## config.mk

```make
export PLATFORM = ihp-sg13g2
export DESIGN_NAME = mem_store_buffer
export DESIGN_NICKNAME = d
export VERILOG_FILES = /design/src/rtl/mem_store_buffer.sv
export SDC_FILE = /design/constraint.sdc
export NUM_CORES = 1
export LEC_CHECK = 0
export ABC_AREA = 0
export BUFFER_PORTS_ARGS = -buffer_cell sg13g2_buf_4
export CAP_MARGIN = 25
export CORE_MARGIN = 20
export CORE_UTILIZATION = 55
export DETAILED_ROUTE_END_ITERATION = 10
export PLACE_DENSITY = 0.8
export SLEW_MARGIN = 5
export SYNTH_ARGS = -nofsm -noshare
export SYNTH_HDL_FRONTEND = slang
export SYNTH_SLANG_ARGS = --single-unit
```

## constraint.sdc

```tcl
create_clock -name clk -period 3.3 [get_ports clk]
set_input_delay 0.33 -clock clk [delete_from_list [all_inputs] [get_ports clk]]
set_output_delay 0.33 -clock clk [all_outputs]
set_load 0.1 [all_outputs]
```

## src/rtl/mem_store_buffer.sv

```systemverilog
// Write-back store buffer between the MEM stage and dm_4k: stores queue in a
// FIFO and drain when the port is free, loads bypass it and stall on word hits.
module mem_store_buffer #(
    parameter int DEPTH = 4,
    parameter int PTR_W = 2
) (
    input  logic             clk,
    input  logic             rst_n,
    input  logic             i_req_valid,
    input  logic             i_req_we,
    input  logic [11:0]      i_req_addr,
    input  logic [31:0]      i_req_wdata,
    input  logic [1:0]       i_req_mode,
    output logic             o_req_stall,
    output logic [31:0]      o_load_data,
    input  logic             i_dm_grant,
    output logic [11:0]      o_dm_addr,
    output logic [31:0]      o_dm_din,
    output logic             o_dm_DMWr,
    output logic [1:0]       o_dm_mode,
    input  logic [31:0]      i_dm_dout,
    output logic [PTR_W:0]   o_sb_count,
    output logic             o_sb_empty,
    output logic             o_sb_full
);

    logic [11:0]      r_addr [DEPTH];
    logic [31:0]      r_data [DEPTH];
    logic [1:0]       r_mode [DEPTH];
    logic [PTR_W-1:0] r_head;
    logic [PTR_W-1:0] r_tail;
    logic [PTR_W:0]   r_count;

    logic             w_empty;
    logic             w_full;
    logic             w_hit;
    logic             w_load_go;
    logic             w_drain;
    logic             w_accept;
    logic [PTR_W-1:0] w_offset;

    assign w_empty = (r_count == '0);
    assign w_full  = (r_count == (PTR_W+1)'(DEPTH));

    // An entry is live when its distance from head is below the current count.
    always_comb begin
        w_hit    = 1'b0;
        w_offset = '0;
        for (int i = 0; i < DEPTH; i++) begin
            w_offset = PTR_W'(i) - r_head;
            if (({1'b0, w_offset} < r_count) && (r_addr[i][11:2] == i_req_addr[11:2])) begin
                w_hit = 1'b1;
            end
        end
        w_hit = w_hit & i_req_valid & ~i_req_we;
    end

    assign w_load_go = rst_n & i_req_valid & ~i_req_we & i_dm_grant & ~w_hit;
    assign w_drain   = rst_n & ~w_load_go & i_dm_grant & ~w_empty;
    assign w_accept  = rst_n & i_req_valid & i_req_we & ~w_full;

    always_comb begin
        o_dm_addr   = '0;
        o_dm_din    = '0;
        o_dm_mode   = '0;
        o_dm_DMWr   = 1'b0;
        o_load_data = '0;
        if (w_load_go) begin
            o_dm_addr   = i_req_addr;
            o_dm_mode   = i_req_mode;
            o_load_data = i_dm_dout;
        end else if (w_drain) begin
            o_dm_addr = r_addr[r_head];
            o_dm_din  = r_data[r_head];
            o_dm_mode = r_mode[r_head];
            o_dm_DMWr = 1'b1;
        end
    end

    assign o_req_stall = rst_n & i_req_valid & (i_req_we ? w_full : (~i_dm_grant | w_hit));
    assign o_sb_count  = r_count;
    assign o_sb_empty  = w_empty;
    assign o_sb_full   = w_full;

    always_ff @(posedge clk) begin
        if (w_accept) begin
            r_addr[r_tail] <= i_req_addr;
            r_data[r_tail] <= i_req_wdata;
            r_mode[r_tail] <= i_req_mode;
        end
    end

    // Accept and drain in the same cycle leave the count unchanged.
    always_ff @(posedge clk or negedge rst_n) begin
        if (!rst_n) begin
            r_head  <= '0;
            r_tail  <= '0;
            r_count <= '0;
        end else begin
            if (w_accept) begin
                r_tail <= r_tail + 1'b1;
            end
            if (w_drain) begin
                r_head <= r_head + 1'b1;
            end
            if (w_accept && !w_drain) begin
                r_count <= r_count + 1'b1;
            end else if (!w_accept && w_drain) begin
                r_count <= r_count - 1'b1;
            end
        end
    end

endmodule
```

==> out/metrics.yaml, run 1 <==
outcome: "complete, but fails checks"
violations: "fanout limit"
ys_seq_elements: 191
final_cells: 1103
ctsHoldBuffers: 0
dp.cells: 1053
end_kind: "output pin"
cts_sinks: 191
drc: 0
rsz0062_at_grt: "false"
timing.setup.tns_ns: 0
cts_tree: "built"
synth_top_area_frac: 0.5303
critical_path_class: "reg -> out"
grt_pass1_vias: 6860
postCtsSetupRepairBufs: 0
fp.dieArea_um2: 48010
pre_cts_slack_ns: 0.5910
maxCapViolCount: 0
cp.required_ns: 2.97
avgSynthCellArea_um2: 25.64
slew-limit-headroom: 0.5927
p_per_area_nw_per_um2: 451.4
core_area_um2: 31050
cts_resized: 0
ys_top_cells_by_count: "mux2_1, dfrbpq_1, and2_1"
grt_start_max_net_pins: 17
yosysTopAreaCell: "dfrbpq_1"
power_mw: 10.19
antenna_left: 0
synth.top_cells.by_area: "dfrbpq_1, mux2_1, mux4_1"
synth-main-ff-cell: "dfrbpq_1"
skew_ns: 0.006735
start_kind: "flop"
drt-metal2-wl_mm: 18.48
yosysMostFrequentCell: "mux2_1"
drt-initial-drc-count: 242
placementRows: 46
leakage_nw: 725.2
post-dp-hpwl_mm: 25.78
grtUsageTotal: 0.09181
fin_area_um2: 22580
post_route_cells_drive_above_1_share: 0.2022
grt_overflow_total: 0
drv_fanout: 1
num-fill-cells: 1258
ys_seq_area_frac: 0.5303
port_buffers: 167
antenna_found_initial: 0
clkLatencyLatePin_ns: 0.37
io-pin-count: 168
post-route-period-util: 0.9091
die_w_um: 219.1
clockBufferDepth: 3
synth.cell_area_um2: 17640
area_growth_pct: 27.99
yosysWarnings: 1
report.final.hold_viol_count: 0
n_antenna_cell: 0
grt_first_pass_wirelength_mm: 50.41
cts_root_buffer: "buf_8"
cts.clk_slew.worst_paths_ns: 0.03
vias: 6202
cp.arrival_ns: 2.67
finalCriticalPeriod_ns: 3.000
fin_nets: 1187
cts_made_buffers: 49
dr_wl_metal3_mm: 14.09
taps: 0
first_pass_iters: 4
setup_viol: 0
chipHeight_um: 219.1
ys_types: 33
htree_levels: 5
fmax_mhz: 333.3
vdd_drop_max_mv: 3.164
drt-wirelength-per-cell_um: 29.70
synthCells: 688
wl_metal4_um: 190
post_dp_cell_area_um2: 21070
vias_per_cell: 5.623
gp_congestion: 0.6082
start_util: 0.5683
tightest_slew_ns: 1.021
worst_slack_ns: 0.3000
crit_fanout: 8
min_path_type: "in -> async"
drt-total-wl_mm: 32.76
finalMaxSlewViolations: 0
-- routing by layer --
metal | global-route usage | vias to the layer above | part of all wire
Metal1 | - | 3312 | -
Metal2 | 0.2358 | 2848 | 0.56
Metal3 | 0.1416 | 42 | 0.43
Metal4 | 0.0003673 | 0 | 0.0058
Metal5 | 0 | - | 0
-- report_power, final --
| group | internal (mW) | switching, mW |
|---|---|---|
| logic | 1.61 | 1.36 |
| clock network | 1.44 | 0.705 |
| registers | 4.63 | 0.449 |
-- per-stage QoR --
step	util	hold slack, ns
finish	0.7273	0.1440
global route	0.7273	0.1160
floorplan	-	0.2846
global placement	0.6787	0.3047
detailed placement	0.6787	0.3094
CTS	0.7273	0.1223
-- layout by cell type (no fill, tap or decap) --
master	Yosys	layout
nand3_1	6	6
xor2_1	14	14
nand3b_1	1	1
nor4_1	2	2
and2_1	81	81
buf_4	11	167
mux2_1	198	198
and2_2	1	1
a21oi_1	3	3
nand4_1	8	8
nor2_1	6	6
and3_1	1	1
buf_8	10	33
nor3_1	3	3
buf_1	11	71
dfrbpq_1	191	191
o21ai_1	5	5
tiehi	1	184
a221oi_1	4	4
a21oi_2	2	2
mux4_1	46	46
a21o_1	2	2
buf_2	22	2
nand2b_1	2	2
xnor2_1	32	32
or2_1	1	1
a22oi_1	4	4
nor2b_1	2	2
nand2_1	4	4
nor4_2	2	2
buf_16	4	16
or3_1	2	2
inv_1	6	7
-- cell type report --
type / count / area (µm²) / area share
timing repair buffer: 240 / 2957 / 0.1310
clock buffer: 49 / 1504 / 0.06661
inverter: 6 / 32.66 / 0.001446
sequential: 191 / 9357 / 0.4144
multi-input combinational: 432 / 7390 / 0.3273
tie: 184 / 1335 / 0.05914
clock inverter: 1 / 5.443 / 0.0002410
-- registers in the layout, indices dropped and copies added, names as in the netlist --
signal / flops
r_data: 128
r_addr: 48
o_sb_count: 3
r_head: 2
r_tail: 2
r_mode: 8
-- worst max-delay path: stages (launching register included) --
cell,delay [ns]
dfrbpq_1,0.28
buf_1,0.24
inv_1,0.11
o21ai_1,0.10
a22oi_1,0.10
a221oi_1,0.36
and2_2,0.28
buf_1,0.17
buf_1,0.19
buf_1,0.17
and2_1,0.12
buf_4,0.16
-- final timing paths --
kind,from,endpoint,slack (ns),cells after the start
worst max-delay path,r_head[1],o_load_data[16],0.30,11
worst min-delay path,rst_n,o_sb_count[2],0.14,1
worst max register to register,o_sb_count[1],r_addr[0][5],0.99,8
worst min register to register,r_data[3][10],r_data[3][10],0.31,1
max in group asynchronous,rst_n,r_head[0],2.93,2
min in group clk,i_req_wdata[20],r_data[1][20],0.16,2
-- cells by family after synthesis --
group           synth area share
flops                     0.5303
buf+inv                  0.05039
xor+xnor                 0.03784
mux                       0.3030
simple gates             0.06510
other cells            0.0004114
compound gates           0.01295
(Power assumes the default switching activity.)
==> inputs of run 2 (changes only) <==
--- a/config.mk
+++ b/config.mk
@@ -8,7 +8,6 @@
 export ABC_AREA = 0
 export BUFFER_PORTS_ARGS = -buffer_cell sg13g2_buf_4
 export CAP_MARGIN = 25
-export CORE_MARGIN = 20
 export CORE_UTILIZATION = 55
 export DETAILED_ROUTE_END_ITERATION = 10
 export PLACE_DENSITY = 0.8
==> constraint.sdc (replaced) <==
create_clock -name clk -period 2.9 [get_ports clk]
set_input_delay 0.435 -clock clk [delete_from_list [all_inputs] [get_ports clk]]
set_output_delay 0.435 -clock clk [all_outputs]
set_load 0.1 [all_outputs]
==> run 2 against run 1 <==
Sequential power grew 13%. Clock skew shrank 0.00061 ns. Critical path depth is the same. The run still ends with fanout limit unresolved. Power grew 14%. Sequential cell count is the same. Global-route usage grew 0.22 points. Combinational power grew 14%. Core utilization shrank 1.2 points. Hold slack gained 0.11 ns. Setup slack lost 0.12 ns. Clock-buffer cell count is the same.
==> out/metrics.yaml, run 2 (synthesized netlist as in run 1, its figures left out) <==
cts_made_buffers: 49
finalMaxSlewViolations: 0
drt-wirelength-per-cell_um: 28.87
cts.clk_slew.worst_paths_ns: 0.03
core_area_um2: 31720
grt_first_pass_wirelength_mm: 49.33
htree_levels: 5
pwr-share-comb: 0.293
end_kind: "output pin"
taps: 0
grt_use_metal3: 0.1489
skew_ns: 0.006128
final_cell_mix: "mux2_1, dfrbpq_1, tiehi, buf_4, and2_1"
drt-total-wl_mm: 32.13
p_switching_mw: 2.846
maxCapViolCount: 0
start_kind: "flop"
violations: "fanout limit"
gp_congestion: 0.4972
antenna_found_initial: 0
cp.required_ns: 2.47
fin_nets: 1197
fmax_mhz: 367.7
post-dp-hpwl_mm: 24.91
vdd_drop_max_mv: 4.052
fp.dieArea_um2: 45840
vias_per_cell: 5.518
worst_path_max_delay_cell: "dfrbpq_1"
crit_top_cell: "buf_1"
io-pin-count: 168
swShare: 0.2456
vias: 6142
rsz0062_at_grt: "false"
critical_path_class: "reg -> out"
timing.setup.tns_ns: 0
cts_resized: 0
use_metal2: 0.2358
cts_root_buffer: "buf_8"
drc: 0
area_growth_pct: 28.58
p_per_area_nw_per_um2: 510.9
first_pass_iters: 4
grt_start_max_net_pins: 17
placementRows: 47
setup_viol: 0
cp.arrival_ns: 2.28
cts_tree: "built"
leakage_nw: 752.7
largest-register: "r_data"
drv_fanout: 1
chipHeight_um: 214.1
port_buffers: 167
cts_sinks: 191
finalCriticalPeriod_ns: 2.720
crit_chain: "buf_1, buf_1, nor2b_1, o21ai_1, a21oi_1, a221oi_1, and2_2, buf_1, buf_1, and2_1, buf_4"
grt_overflow_total: 0
grtUsageTotal: 0.09401
grt_busiest_layer: "Metal2"
crit_fanout: 8
post_route_cells_drive_above_1_share: 0.2031
seq_power_share: 0.497
start_util: 0.5562
outcome: "complete, but fails checks"
clkLatencyLatePin_ns: 0.37
post_dp_cell_area_um2: 21160
fin_area_um2: 22690
layout_commonest_cell: "mux2_1"
report.final.hold_viol_count: 0
tightest_slew_ns: 0.4205
clkPwrFrac: 0.210
grtUsagemetal4: 0
antenna_left: 0
post-route-period-util: 0.9378
largest_reg_flops: 128
wl_metal4_um: 209
die_w_um: 214.1
p_int_mw: 8.744
dr_wl_metal3_mm: 13.94
n_antenna_cell: 0
largestRegisters: "r_data x128, r_addr x48, r_mode x8"
drt-metal2-wl_mm: 17.99
drt-initial-drc-count: 276
clockBufferDepth: 3
min_path_type: "in -> async"
slew-limit-headroom: 0.8323
grt_pass1_vias: 6875
max_stage_delay_ns: 0.24
[run 2: cell count changes in the layout (fill, tap and decap cells not counted)]
cell   previous run  this run
buf_1            71        78
buf_4           167       169
buf_8            33        34
[run 2: layer usage]
| metal | vias up | part of all wire |
|---|---|---|
| Metal5 | - | 0 |
| Metal4 | 0 | 0.0065 |
| Metal3 | 45 | 0.43 |
| Metal2 | 2752 | 0.56 |
| Metal1 | 3345 | - |
[run 2: cell type report]
cell class	instances	area [µm²]
Inverter	6	32.66
Tie cell	184	1335
Sequential cell	191	9357
Fill cell	1368	9038
Multi-Input combinational cell	432	7390
Timing Repair Buffer	250	3061
Clock buffer	49	1504
Clock inverter	1	5.443
[run 2: power by group through the flow]
| stage | clock network, mW | registers [mW] | logic, mW |
|---|---|---|---|
| CTS | 2.46 | 5.78 | 3.41 |
| global placement | 0 | 5.76 | 3.36 |
| detailed placement | 0 | 5.80 | 3.38 |
| floorplan | 0 | 5.66 | 2.72 |
| finish | 2.43 | 5.76 | 3.39 |
| global route | 2.57 | 5.87 | 3.60 |
[run 2: worst max-delay path, delay by kind of cell (launching register included)]
family | cells | cell delay, ns
AO/OA/AOI/OAI | 3 | 0.41
AND/OR/NAND/NOR | 3 | 0.42
flip-flops | 1 | 0.24
buffers and inverters | 5 | 0.85
[run 2: worst paths after layout]
path / start / endpoint / slack (ns) / cells after the start
min: rst_n / o_sb_count[1] / 0.25 / 1
min in group clk: i_req_wdata[4] / r_data[3][4] / 0.26 / 2
max: r_head[1] / o_load_data[21] / 0.18 / 11
max reg2reg: o_sb_count[1] / r_data[0][10] / 0.99 / 9
max in group asynchronous: rst_n / r_tail[0] / 2.43 / 2
min reg2reg: r_data[0][0] / r_data[0][0] / 0.31 / 1
[run 2: per-stage QoR]
stage | utilization | worst slack [ns] | power, mW | hold WS, ns | cells
floorplan | - | 0.3707 | 8.379 | 0.2846 | 871
global placement | 0.6671 | 0.4028 | 9.126 | 0.3050 | 1061
detailed placement | 0.6671 | 0.3252 | 9.187 | 0.3083 | 1061
finish | 0.7151 | 0.1805 | 11.59 | 0.2506 | 1113
global route | 0.7151 | 0.005876 | 12.04 | 0.2200 | 1113
CTS | 0.7147 | 0.1400 | 11.65 | 0.2378 | 1111
[run 2: what timing repair did]
item / 4_1_cts / 5_1_grt
hold buffers: 0 / 0
endpoints found under the setup margin: 0 / 25
setup buffers: 0 / 2
